File: config.mk
export PLATFORM = ihp-sg13g2
export DESIGN_NAME = fetch_unit
export DESIGN_NICKNAME = d
export VERILOG_FILES = /design/src/rtl/fetch_unit_pkg.sv /design/src/rtl/fetch_skid_buffer.sv /design/src/rtl/fetch_unit.sv
export SDC_FILE = /design/constraint.sdc
export NUM_CORES = 1
export LEC_CHECK = 0
export ABC_AREA = 0
export BUFFER_PORTS_ARGS = -buffer_cell sg13g2_buf_2
export CAP_MARGIN = 10
export CORE_MARGIN = 20
export CORE_UTILIZATION = 45
export CTS_BUF_LIST = sg13g2_buf_16
export DETAILED_ROUTE_END_ITERATION = 12
export GPL_TIMING_DRIVEN = 1
export PLACE_DENSITY = 0.72
export SETUP_SLACK_MARGIN = 0.4
export SYNTH_ARGS = -nofsm -noshare
export SYNTH_HDL_FRONTEND = slang
export SYNTH_SLANG_ARGS = --single-unit
File: constraint.sdc
create_clock -name clk_i -period 3.7 [get_ports clk_i]
set_clock_uncertainty 0.05 [all_clocks]
set_input_delay 0.74 -clock clk_i [delete_from_list [all_inputs] [get_ports clk_i]]
set_output_delay 0.74 -clock clk_i [all_outputs]
set_load 0.01 [all_outputs]
File: src/rtl/fetch_unit_pkg.sv
// ----------------------------------------------------------------------------
// fetch_unit_pkg
//   Shared definitions for the fetch stage: NOP encoding, default reset PC,
//   the F->D register bundle, the fetch FSM state type and a word-align helper.
// ----------------------------------------------------------------------------
package fetch_unit_pkg;

    localparam logic [31:0] NOP_INSTR        = 32'h0000_0033;
    localparam logic [31:0] DEFAULT_RESET_PC = 32'h0000_0000;

    typedef struct packed {
        logic [31:0] pc;
        logic [31:0] instr;
        logic        nop;
    } fd_bundle_t;

    // A bubble in the FD register: decode ignores it.
    localparam fd_bundle_t FD_BUBBLE = '{pc: 32'h0, instr: NOP_INSTR, nop: 1'b1};

    typedef enum logic {
        ST_IDLE = 1'b0,   // nothing outstanding at instruction memory
        ST_WAIT = 1'b1    // one request outstanding
    } fetch_state_e;

    function automatic logic [31:0] align_word(input logic [31:0] addr);
        return addr & 32'hFFFF_FFFC;
    endfunction

endpackage

File: src/rtl/fetch_skid_buffer.sv
// ----------------------------------------------------------------------------
// fetch_skid_buffer
//   One-entry {pc, instr} holding register that catches an instruction word
//   returning while decode is stalled.
// Ports
//   clk_i, reset_ni     clock, asynchronous active-low reset
//   clear_i             drop the held entry (redirect); wins over push/pop
//   push_i              capture push_pc_i / push_instr_i
//   pop_i               entry consumed by the FD register
//   valid_o, pc_o, instr_o  held entry
// ----------------------------------------------------------------------------
module fetch_skid_buffer (
    input  logic        clk_i,
    input  logic        reset_ni,
    input  logic        clear_i,
    input  logic        push_i,
    input  logic [31:0] push_pc_i,
    input  logic [31:0] push_instr_i,
    input  logic        pop_i,
    output logic        valid_o,
    output logic [31:0] pc_o,
    output logic [31:0] instr_o
);

    logic        valid_q, valid_d;
    logic [31:0] pc_q, pc_d;
    logic [31:0] instr_q, instr_d;

    always_comb begin
        valid_d = valid_q;
        pc_d    = pc_q;
        instr_d = instr_q;
        if (clear_i) begin
            valid_d = 1'b0;
        end else if (push_i) begin
            // A push in the same cycle as a pop leaves the new word held.
            valid_d = 1'b1;
            pc_d    = push_pc_i;
            instr_d = push_instr_i;
        end else if (pop_i) begin
            valid_d = 1'b0;
        end
    end

    always_ff @(posedge clk_i or negedge reset_ni) begin
        if (!reset_ni) begin
            valid_q <= 1'b0;
            pc_q    <= '0;
            instr_q <= '0;
        end else begin
            valid_q <= valid_d;
            pc_q    <= pc_d;
            instr_q <= instr_d;
        end
    end

    assign valid_o = valid_q;
    assign pc_o    = pc_q;
    assign instr_o = instr_q;

endmodule

File: src/rtl/fetch_unit.sv
// ----------------------------------------------------------------------------
// fetch_unit
//   Instruction fetch stage of the 5-stage RV32 pipeline. Holds the PC, keeps
//   at most one request outstanding at instruction memory, buffers a word that
//   returns while decode is stalled and drives the F->D register. Redirects
//   come from execute (mispredict flush) and, at lower priority, from decode
//   (predicted taken control transfer).
// Ports
//   clk_i, reset_ni                     clock, asynchronous active-low reset
//   D_stall_i                           hold the FD register
//   E_flush_i, E_correctPC_i            execute redirect and its target
//   D_predictPC_i, D_PCprediction_i     decode redirect and its target
//   imem_req_o, imem_addr_o             request (always accepted), word address
//   imem_rvalid_i, imem_rdata_i         response to the outstanding request
//   FD_PC_o, FD_instr_o, FD_nop_o       F->D register
// ----------------------------------------------------------------------------
module fetch_unit
    import fetch_unit_pkg::*;
#(
    parameter logic [31:0] RESET_PC = DEFAULT_RESET_PC
) (
    input  logic        clk_i,
    input  logic        reset_ni,
    input  logic        D_stall_i,
    input  logic        E_flush_i,
    input  logic [31:0] E_correctPC_i,
    input  logic        D_predictPC_i,
    input  logic [31:0] D_PCprediction_i,
    output logic        imem_req_o,
    output logic [31:0] imem_addr_o,
    input  logic        imem_rvalid_i,
    input  logic [31:0] imem_rdata_i,
    output logic [31:0] FD_PC_o,
    output logic [31:0] FD_instr_o,
    output logic        FD_nop_o
);

    fetch_state_e state_q, state_d;
    logic [31:0]  pc_q, pc_d;
    logic [31:0]  pend_pc_q, pend_pc_d;
    logic         kill_q, kill_d;
    fd_bundle_t   fd_q, fd_d;

    logic         skid_valid;
    logic [31:0]  skid_pc;
    logic [31:0]  skid_instr;

    logic         rsp_live;       // response for the outstanding request
    logic         rsp_ok;         // ... and it is not stale
    logic         pred_take;
    logic         redirect;
    logic [31:0]  redir_target;
    logic         slot_free;      // memory can take a request this cycle
    logic         skid_push;
    logic         skid_pop;
    logic         skid_busy_next;
    logic         issue;
    logic [31:0]  fetch_addr;

    assign rsp_live     = (state_q == ST_WAIT) && imem_rvalid_i;
    assign rsp_ok       = rsp_live && !kill_q;

    // A stalled decode has not committed to its prediction yet; it is
    // re-presented in the cycle the instruction leaves FD.
    assign pred_take    = D_predictPC_i && !D_stall_i && !E_flush_i;
    assign redirect     = E_flush_i || pred_take;
    assign redir_target = align_word(E_flush_i ? E_correctPC_i : D_PCprediction_i);

    assign slot_free      = (state_q == ST_IDLE) || rsp_live;
    assign skid_push      = !redirect && D_stall_i && rsp_ok;
    assign skid_pop       = !redirect && !D_stall_i && skid_valid;
    assign skid_busy_next = !redirect && D_stall_i && (skid_valid || rsp_ok);

    // Never fetch ahead of a held word: at most one instruction buffered.
    assign issue      = slot_free && !skid_busy_next;
    assign fetch_addr = redirect ? redir_target : pc_q;

    // The request is combinational; gate it so nothing issues while in reset.
    assign imem_req_o  = issue && reset_ni;
    assign imem_addr_o = fetch_addr;

    always_comb begin
        state_d   = state_q;
        pc_d      = pc_q;
        pend_pc_d = pend_pc_q;
        kill_d    = kill_q;
        fd_d      = fd_q;

        // Any response ends the outstanding request; a stale one is dropped.
        if (rsp_live) begin
            state_d = ST_IDLE;
            kill_d  = 1'b0;
        end

        if (redirect) begin
            pc_d = redir_target;
            fd_d = FD_BUBBLE;
            // Request still in flight: mark it stale, reissue when it returns.
            if (!slot_free) begin
                kill_d = 1'b1;
            end
        end else if (!D_stall_i) begin
            if (skid_valid) begin
                fd_d = '{pc: skid_pc, instr: skid_instr, nop: 1'b0};
            end else if (rsp_ok) begin
                fd_d = '{pc: pend_pc_q, instr: imem_rdata_i, nop: 1'b0};
            end else begin
                fd_d = FD_BUBBLE;
            end
        end

        if (issue) begin
            state_d   = ST_WAIT;
            pc_d      = fetch_addr + 32'd4;
            pend_pc_d = fetch_addr;
            kill_d    = 1'b0;
        end
    end

    always_ff @(posedge clk_i or negedge reset_ni) begin
        if (!reset_ni) begin
            state_q   <= ST_IDLE;
            pc_q      <= align_word(RESET_PC);
            pend_pc_q <= '0;
            kill_q    <= 1'b0;
            fd_q      <= FD_BUBBLE;
        end else begin
            state_q   <= state_d;
            pc_q      <= pc_d;
            pend_pc_q <= pend_pc_d;
            kill_q    <= kill_d;
            fd_q      <= fd_d;
        end
    end

    fetch_skid_buffer u_skid (
        .clk_i        (clk_i),
        .reset_ni     (reset_ni),
        .clear_i      (redirect),
        .push_i       (skid_push),
        .push_pc_i    (pend_pc_q),
        .push_instr_i (imem_rdata_i),
        .pop_i        (skid_pop),
        .valid_o      (skid_valid),
        .pc_o         (skid_pc),
        .instr_o      (skid_instr)
    );

    assign FD_PC_o    = fd_q.pc;
    assign FD_instr_o = fd_q.instr;
    assign FD_nop_o   = fd_q.nop;

endmodule

Word level (Yosys, flattened, before mapping)
Cells that the tools add are included.
{"block": "word_totals", "output_inout_bits": 98, "wordCells": 52, "ff_bits": 196}
{"block": "classes", "n_mux": 16, "n_eq_ne": 1, "bitwise": 2, "reduce_logical": 22, "add_sub_neg": 1}
{"operator": "2-to-1 mux 65 bit", "count": 4}
{"operator": "2-to-1 mux 32 bit", "count": 3}
{"operator": "adder 32 x 3 -> 32 bit, second input constant", "count": 1}
{"operator": "logical AND 1 bit", "count": 11}
{"operator": "2-to-1 mux 1 bit", "count": 9}
{"operator": "logical NOT 1 bit", "count": 5}
{"operator": "logical OR 1 bit", "count": 3}
{"operator": "nonzero test 3 bit", "count": 1}
{"operator": "inequality test 2 x 1 -> 1 bit, second input constant", "count": 1}
{"operator": "NOT 1 bit", "count": 2}
{"operator": "AND reduction 2 bit", "count": 1}
{"operator": "nonzero test 2 bit", "count": 1}

Logic depth before layout (Yosys ltp)
Gate-level depths: netlist (run 1).
{"block": "depth", "ltp_word": 10, "depth_mapped": 11, "depth_no_buf": 7}

Hierarchy
From an unflattened synthesis (run 1), not the netlist that was laid out.
{"block": "unflattened", "hier_cells": 822, "area_unflattened_um2": 17134.6}
{"mod": "fetch_unit", "cells_per_inst": 682, "n_inst": 1, "area_each_um2": 12457.1}
{"mod": "fetch_skid_buffer", "cells_per_inst": 140, "n_inst": 1, "area_each_um2": 4677.5}

Worst setup path before layout (run 1)
OpenSTA, ideal clock, no wires.
{"block": "synth_timing", "kind": "input to output", "startpoint": "input E_flush_i", "endpoint": "output imem_req_o", "setup_slack_ns": 1.151, "path_stages": 10, "t_required_ns": 2.910, "arrival_ns": 1.759, "n_path_buf": 6, "cell_sequence": "buf_8 > buf_4 > buf_4 > nor2b_1 > buf_1 > o21ai_1 > and2_1 > buf_1 > buf_1 > and2_1"}
{"block": "synth_between", "elab_chain_len": 9}
{"element": "start, declared", "line_no": "fetch_unit.sv:25", "source": "input logic E_flush_i,"}
{"element": "logical NOT 1 bit", "line_no": "fetch_unit.sv:65", "source": "assign pred_take = D_predictPC_i && !D_stall_i && !E_flush_i;"}
{"element": "logical AND 1 bit", "line_no": "fetch_unit.sv:65"}
{"element": "logical OR 1 bit *", "line_no": "fetch_unit.sv:66", "source": "assign redirect = E_flush_i || pred_take;"}
{"element": "logical NOT 1 bit *", "line_no": "fetch_unit.sv:72", "source": "assign skid_busy_next = !redirect && D_stall_i && (skid_valid || rsp_ok);"}
{"element": "logical AND 1 bit * (2 in a row)", "line_no": "fetch_unit.sv:72"}
{"element": "logical NOT 1 bit *", "line_no": "fetch_unit.sv:75", "source": "assign issue = slot_free && !skid_busy_next;"}
{"element": "logical AND 1 bit *", "line_no": "fetch_unit.sv:75"}
{"element": "logical AND 1 bit *", "line_no": "fetch_unit.sv:79", "source": "assign imem_req_o = issue && reset_ni;"}
{"element": "end, declared", "line_no": "fetch_unit.sv:29", "source": "output logic imem_req_o,"}
Mark *: on every way between the ends. The rest lies on a longest branch, timed or not.

Worst setup path in the final report (run 1)
{"block": "layout_timing", "startpoint": "input D_predictPC_i", "endpoint": "register pc_q[28]"}
{"block": "layout_between", "elab_chain_len": 9, "word_cells_on_any_way": 11, "classes_between": "add/sub (1); mux (2); reduce/logical (8)"}
{"element": "start, declared", "line_no": "fetch_unit.sv:27", "source": "input logic D_predictPC_i,"}
{"element": "logical AND 1 bit * (2 in a row)", "line_no": "fetch_unit.sv:65"}
{"element": "logical OR 1 bit *", "line_no": "fetch_unit.sv:66"}
{"element": "parallel branches: the longest is 5 deep, another holds adder 32 x 3 -> 32 bit"}
{"element": "2-to-1 mux 32 bit *", "line_no": "fetch_unit.sv:112", "source": "if (issue) begin"}
{"element": "net pc_d[28]", "line_no": "fetch_unit.sv:39", "source": "logic [31:0] pc_q, pc_d;"}
{"element": "end signal, assigned", "line_no": "fetch_unit.sv:123", "source": "pc_q <= align_word(RESET_PC);"}
{"element": "end signal, assigned", "line_no": "fetch_unit.sv:129", "source": "pc_q <= pc_d;"}
{"element": "end, declared", "line_no": "fetch_unit.sv:39"}
Mark *: on every way through the listed nets, which the timed path passes.
A chain may end at the register's enable or synchronous reset.

==> results.md, run 1 <==
* CTS tree: built
* Unique masters post-synth at 31
* Die Y at between 200 and 250 um
* WL Metal3 at roughly 14 mm
* Well Taps at 0
* Worst Hold Launch: pc_q[1]$_DFF_PN0_
* Launching point of the worst reg2reg path: u_skid.valid_o$_DFFE_PN0P_
* GRT Util Overall at approximately 7.8%
* H-tree levels at 5
* Final worst slack at around 0.87 ns
* Min Tclk post-route at ~2.8 ns
* Post-CTS sizing at 0
* Synth Cell Area at 16,500 sq um
* Pin count of the biggest net entering global routing at 17
* Clock transition at the registers of the reported paths at approximately 0.02 ns
* Total of max-cap violations at 0
* DP Wirelength at roughly 24 mm
* Synth top area cells: dfrbpq_1 58%, mux2_1 22%, a22oi_1 4.3%
* Die Area at between 50,000 and 60,000 sq um
* Skew-Pair Late Insertion Delay at between 0.2 and 0.3 ns
* Fill cells at ~1,700
* Max-fanout violation count at 1
* Final period utilization at between 70% and 80%
* Worst path required time at 3.81 ns
* Pwr Density at around 320 nW/um^2
* Share of layout cells above drive strength 1 at approximately a quarter
* Syn Area/Cell at 22.1 sq um
* Status: finished with violations
* RSZ-0062 raised after global routing: false
* Reg2Reg Depth at 7
* Leakage at about 1100 nW
* Final setup violation count at 0
* DRC violations left at 0
* Worst slew pin tran at 0.794 ns
* Clock root cell: buf_16
* GRT Residual Overflow at 0
* Core Box Area at between 30,000 and 40,000 sq um
* Pre-antenna DRT Iters at 4
* Final setup TNS at 0 ns
* Slew Viols, Final at 0
* Starting Density at a little under half
* Post-synth top area cell: dfrbpq_1
* Violated checks: max-fanout violations
* CP Class: input port to flop
* WL/cell at 30.6 um
* Crit. End Element: flop
* Antenna viol nets, final at 0
* Crit start category: input port
* Antenna violations before repair at 0
* Hold Crit Class: flop to flop
* WL Metal2 at ~17 mm
* Arrival time worst endpoint at just under 3 ns
* Yosys warning total at 1
* Vias per std cell at about 6
* Worst slack at placement at ~0.55 ns
* Vias at just over 6,000
* PortBufs at roughly 200
* Peak VDD IR at 3.76 mV
* Highest routing layer actually used: Metal4
* Max_slew headroom at 68.3%
* Clock Sinks at roughly 200
* Fin. Hold Viols at 0
* Iteration-0 DRC Markers at approximately 210
* P&R area growth vs syn at 25.0%
* Final hold slack at approximately 0.23 ns
* Reg2reg end: FD_instr_o[25]$_DFFE_PN0P_
* Register area share after synthesis at between 50% and 60%
* I/O Pins at 200
* # hold bufs at CTS at 0
* Final Core Density at roughly three fifths
* Flop2flop setup slack at ~1.6 ns
* Setup bufs post-CTS at 0
* Number of global-route vias before repair at ~6,600
* FF+latch count, synth at ~200
* Post-Syn Nets at 847
* N_diodes at 0
* Routed WL at ~31 mm
* Routability cong. at between 0.5 and 0.6
* Top FF cell, synth: dfrbpq_1
* Die width at approximately 230 um
* Fmax at between 300 and 400 MHz
* Critical Path Start: D_predictPC_i
* Clock tree buffer depth at 3
* Clock buffer count from CTS at 49
* Synth top area share at roughly 60%
* Layout Nets at 1,126
* Crit Path Max Fanout at 8
* Metal4 Wirelength at between 80 and 90 um
* Global-route wire length before repair at about 48 mm
* Final Total Pwr at between 0.006 and 0.007 W
* Setup crit end: pc_q[28]$_DFF_PN0_
* Cells after Synth at about 750
* Row Count at 49
## synth_stat cells, types with 5 or more instances
cell type	instances
a21oi_1	7
a22oi_1	65
and2_1	5
buf_1	41
buf_2	8
buf_4	7
dfrbpq_1	196
inv_1	78
mux2_1	202
nand2_1	19
nand2b_1	18
nand3_1	13
nand4_1	7
nor2_1	13
nor2b_1	6
o21ai_1	11
xnor2_1	25
xor2_1	5
## worst max-delay path: stages
cell and delay, ns:
buf_2 0.07, nor2b_1 0.47, mux2_1 0.29, nor4_2 0.25, nand4_1 0.42, nor3_2 0.37, nand4_1 0.21, xnor2_1 0.12
## area by class of cell
cell class / instances / area (sq um) / share of cell area (%)
inverters: 78 / 425 / 2.06
repair buffers: 287 / 2440 / 11.9
clock buffers: 49 / 2220 / 10.8
multi-input cells: 412 / 5890 / 28.6
flip-flops and latches: 196 / 9600 / 46.6
clock inverters: 4 / 21.8 / 0.106
## through the flow
step                instances  instance area, sq um
floorplan                 745                 16500
global placement          973                 18400
detailed placement        973                 18400
CTS                      1026                 20600
global route             1026                 20600
finish                   1026                 20600
## where the power goes
group	internal (W)	switching, W
combinational	0.000328	0.000231
clock	0.00192	0.000745
sequential	0.00329	0.000113
## cell families (layout without fill, tap and decap cells)
group,count (synthesis),after routing,share of synthesized area (%)
compound gates,84,84,5.35
xor+xnor,30,30,2.64
buf+inv,137,418,6.00
flops,196,196,58.3
mux,204,204,22.5
simple gates,94,94,5.27
## sequential cells by signal (all words and copies together), names as in the netlist
register and cells:
FD_PC_o 32, FD_instr_o 32, pc_q 32, pend_pc_q 32, u_skid.instr_o 32, u_skid.pc_o 32, FD_nop_o 1, kill_q 1
state_q 1, u_skid.valid_o 1
## placed cells by master, fill, tap and decap left out, types with 6 or more instances in the layout
cell type,n
inv_1,82
o21ai_1,11
nand2b_1,18
xnor2_1,25
a22oi_1,65
a21oi_1,7
nand3_1,13
nand2_1,19
buf_16,49
buf_2,198
dfrbpq_1,196
nor2b_1,6
nor2_1,13
buf_1,89
mux2_1,202
nand4_1,7
## metal layers
| layer | GRT usage (%) | vias to the layer above |
|---|---|---|
| Metal1 | - | 3288 |
| Metal2 | 18.8 | 2780 |
| Metal5 | 0 | - |
| Metal3 | 12.9 | 22 |
| Metal4 | 0 | 0 |
## how the worst min path moves through the flow
stage | end | cells after the start
after detailed placement | pc_q[0]$_DFF_PN0_ | 1
after global placement | pc_q[0]$_DFF_PN0_ | 1
after global routing | pc_q[0]$_DFF_PN0_ | 1
after floorplan | pc_q[0]$_DFF_PN0_ | 1
after CTS | pc_q[0]$_DFF_PN0_ | 1
final | pc_q[1]$_DFF_PN0_ | 1
(Power assumes the default switching activity.)
==> run 2, diff against run 1 <==
--- a/config.mk
+++ b/config.mk
@@ -5,7 +5,7 @@
 export SDC_FILE = /design/constraint.sdc
 export NUM_CORES = 1
 export LEC_CHECK = 0
-export ABC_AREA = 0
+export ABC_AREA = 1
 export BUFFER_PORTS_ARGS = -buffer_cell sg13g2_buf_2
 export CAP_MARGIN = 10
 export CORE_MARGIN = 20
==> constraint.sdc (replaced) <==
create_clock -name clk_i -period 2.9 [get_ports clk_i]
set_clock_uncertainty 0.05 [all_clocks]
set_input_delay 0.58 -clock clk_i [delete_from_list [all_inputs] [get_ports clk_i]]
set_output_delay 0.58 -clock clk_i [all_outputs]
set_load 0.01 [all_outputs]
==> results.md, run 2 <==
* CP Class: input port to output pin
* Clock Sinks at 196 (unchanged)
* Max_slew headroom at 85.1% (+17 points)
* Antenna violations before repair at 0 (unchanged)
* Metal4 Usage GRT at 0% (unchanged)
* N_diodes at 0 (unchanged)
* RSZ-0062 raised after global routing: false
* Fill cells at 1,878 (+7.6%)
* DRC violations left at 0 (unchanged)
* Clock transition at the registers of the reported paths at 0.02 ns (about the same)
* Crit Path Max Fanout at 8 (unchanged)
* Number of global-route vias before repair at 7,549 (+14%)
* Die width at 233 um (+0.64%)
* Crit start category: input port
* Pin count of the biggest net entering global routing at 17 (unchanged)
* GRT Util Overall at 8.05% (+0.26 points)
* WL Metal3 at 15.3 mm (+5.9%)
* Multi-input gate area at 6120 sq um (+3.8%)
* Reg2Reg Depth at 16 (+9)
* Most common cell after layout, fill and taps aside: buf_2
* Seq. cell area at 9600 sq um (unchanged)
* Synth Cell Area at 16,700 sq um (+1.6%)
* FF+latch count, synth at 196 (unchanged)
* Syn Area/Cell at 17.0 sq um (-23%)
* Peak VDD IR at 5.88 mV (+57%)
* Row Count at 50 (+2.0%)
* Routability cong. at 0.565 (-1.5%)
* I/O Pins at 200 (unchanged)
* Top FF cell, synth: dfrbpq_1
* Worst path required time at 2.27 ns (-1.54 ns)
* Status: finished with violations
* Clock buffer count from CTS at 49 (unchanged)
* Reg2reg end: pc_q[28]$_DFF_PN0_
* Min Tclk post-route at between 2 and 2.5 ns
* Core Box Area at 36,400 sq um (+2.8%)
* Die Y at 233 um (+0.64%)
* Iteration-0 DRC Markers at 338 (+63%)
* Die Area at 54,200 sq um (+1.3%)
* Pwr Density at 401 nW/um^2 (+25%)
* Hold Crit Class: flop to flop
* Count leader, synth: dfrbpq_1
* Post-Syn Nets at 1,085 (+28%)
* Synth top area share at 57.4% (-0.90 points)
* Slew Viols, Final at 0 (unchanged)
* Final period utilization at 82.0%
* Pre-antenna DRT Iters at 4 (unchanged)
* WL Metal2 at 17.5 mm (+3.5%)
* Total of max-cap violations at 0 (unchanged)
* Most frequent cells in the layout: 208 x buf_2, 196 x dfrbpq_1, 193 x o21ai_1, 152 x nand2_1, 114 x buf_1
* Synth top area cells: dfrbpq_1 57%, o21ai_1 10%, nand2_1 6.6%
* Final setup TNS at 0 ns (unchanged)
* Layout Nets at 1,403 (+25%)
* Worst slack at placement at 0.0854 ns (-0.460 ns)
* Skew-Pair Late Insertion Delay at 0.29 ns (about the same)
* Cells after Synth at 983 (+32%)
* H-tree levels at 5 (unchanged)
* Final worst slack at 0.521 ns (-0.351 ns)
* Worst Hold Launch: FD_instr_o[11]$_DFFE_PN0P_
* Starting Density at 46.0% (-0.57 points)
* Worst slew pin tran at 0.375 ns (-0.420 ns)
* Final Total Pwr at 0.00851 W (+28%)
* PortBufs at 195 (unchanged)
* GRT Residual Overflow at 0 (unchanged)
* Final setup violation count at 0 (unchanged)
* Clock tree buffer depth at 3 (unchanged)
* Launching point of the worst reg2reg path: u_skid.valid_o$_DFFE_PN0P_
* P&R area growth vs syn at 27.0%
* Well Taps at 0 (unchanged)
* DP Wirelength at 25.9 mm (+7.2%)
* Post-synth top area cell: dfrbpq_1
* # hold bufs at CTS at 0 (unchanged)
* Flop2flop setup slack at 0.74 ns (-0.87 ns)
* Arrival time worst endpoint at 1.75 ns (-1.19 ns)
* Routed WL at 33.1 mm (+5.2%)
* Critical Path Start: D_stall_i
* Vias at 7,283 (+20%)
* CTS tree: built
* Fmax at approximately 420 MHz
* Violated checks: max-fanout violations
* Max-fanout violation count at 1 (unchanged)
* Cell area after placement at 18,800 sq um (+2.6%)
* Leakage at 1110 nW (+1.2%)
* Metal2 usage at 19.2% (+0.33 points)
* Hold Path End: FD_instr_o[11]$_DFFE_PN0P_
* WL/cell at 25.4 um (-17%)
* Share of layout cells above drive strength 1 at 22.7% (-2.0 points)
* Global-route wire length before repair at 50.8 mm (+6.6%)
* Fin. Hold Viols at 0 (unchanged)
* GR peak layer: Metal2
* Metal3 Resource Use GR at 13.6% (+0.68 points)
* Unique masters post-synth at 32 (+3.2%)
* Crit. End Element: output pin
* Antenna viol nets, final at 0 (unchanged)
* Clock root cell: buf_16
* Register area share after synthesis at 57.4% (-0.90 points)
* Fin area at 21,300 sq um (+3.1%)
* Most instantiated cells after synthesis: 196 x dfrbpq_1, 193 x o21ai_1, 152 x nand2_1
* Vias per std cell at 5.59 (-5.8%)
* Post-route insts no fill at 1,303 (+27%)
* Metal4 Wirelength at 267 um (+200%)
* Yosys warning total at 1 (unchanged)
* Placed Cells at 1,236 (+27%)
* WHS Path Cells at 2 (+1)
-- run 2: timing repair --
| action | 4_1_cts | 5_1_grt |
|---|---|---|
| setup buffers | 1 | 13 |
| resized for setup | 8 | 11 |
| pin swaps | 0 | 4 |
| endpoints found under the hold margin | 0 | 0 |
| setup endpoints to repair | 8 | 16 |
-- run 2: how the worst max path moves through the flow --
stage / slack, ns / end
finish: 0.52 / imem_addr_o[23]
global route: 0.39 / pc_q[31]$_DFF_PN0_
floorplan: 0.61 / pc_q[31]$_DFF_PN0_
detailed placement: 0.09 / pc_q[31]$_DFF_PN0_
CTS: 0.41 / imem_addr_o[25]
global placement: 0.14 / pc_q[31]$_DFF_PN0_
-- run 2: logic make-up after synthesis --
group	after synthesis	share of synthesized area, %
AND/OR/NAND/NOR	352	16.9
flip-flops	196	57.4
multiplexers	47	5.09
buffers and inverters	140	6.26
AO/OA/AOI/OAI	229	12.7
XOR/XNOR	19	1.65
-- run 2: per-layer routing --
metal   share of wire, %  up-vias
Metal3                46       53
Metal1                 -     4001
Metal4              0.81        0
Metal2                53     3229
Metal5                 0        -
-- run 2: final cells by class --
type                            count  area share, %
Sequential cell                   196           45.2
Timing Repair Buffer              330           13.4
Clock inverter                      4          0.102
Clock buffer                       49           10.5
Inverter                           77           2.08
Multi-Input combinational cell    647           28.8
-- run 2: critical path: stages --
cell and delay (ns):
buf_2 0.06, inv_2 0.04, nand2_2 0.06, nand2_2 0.07
buf_8 0.10, buf_8 0.08, buf_1 0.09, buf_2 0.12
buf_4 0.13, buf_1 0.08, nor2_1 0.04, nand2b_1 0.12
inv_1 0.07, buf_2 0.09
-- run 2: metrics by stage --
step / hold slack [ns] / utilization (%)
floorplan: 0.214 / -
global placement: 0.226 / 51.8
detailed placement: 0.231 / 51.8
CTS: 0.238 / 58.0
global route: 0.246 / 58.4
finish: 0.235 / 58.4
-- run 2: where the power goes --
part	total [W]	switching (W)	internal [W]
Clock	0.00341	0.000955	0.00245
Combinational	0.000795	0.000400	0.000395
Sequential	0.00431	0.000129	0.00418
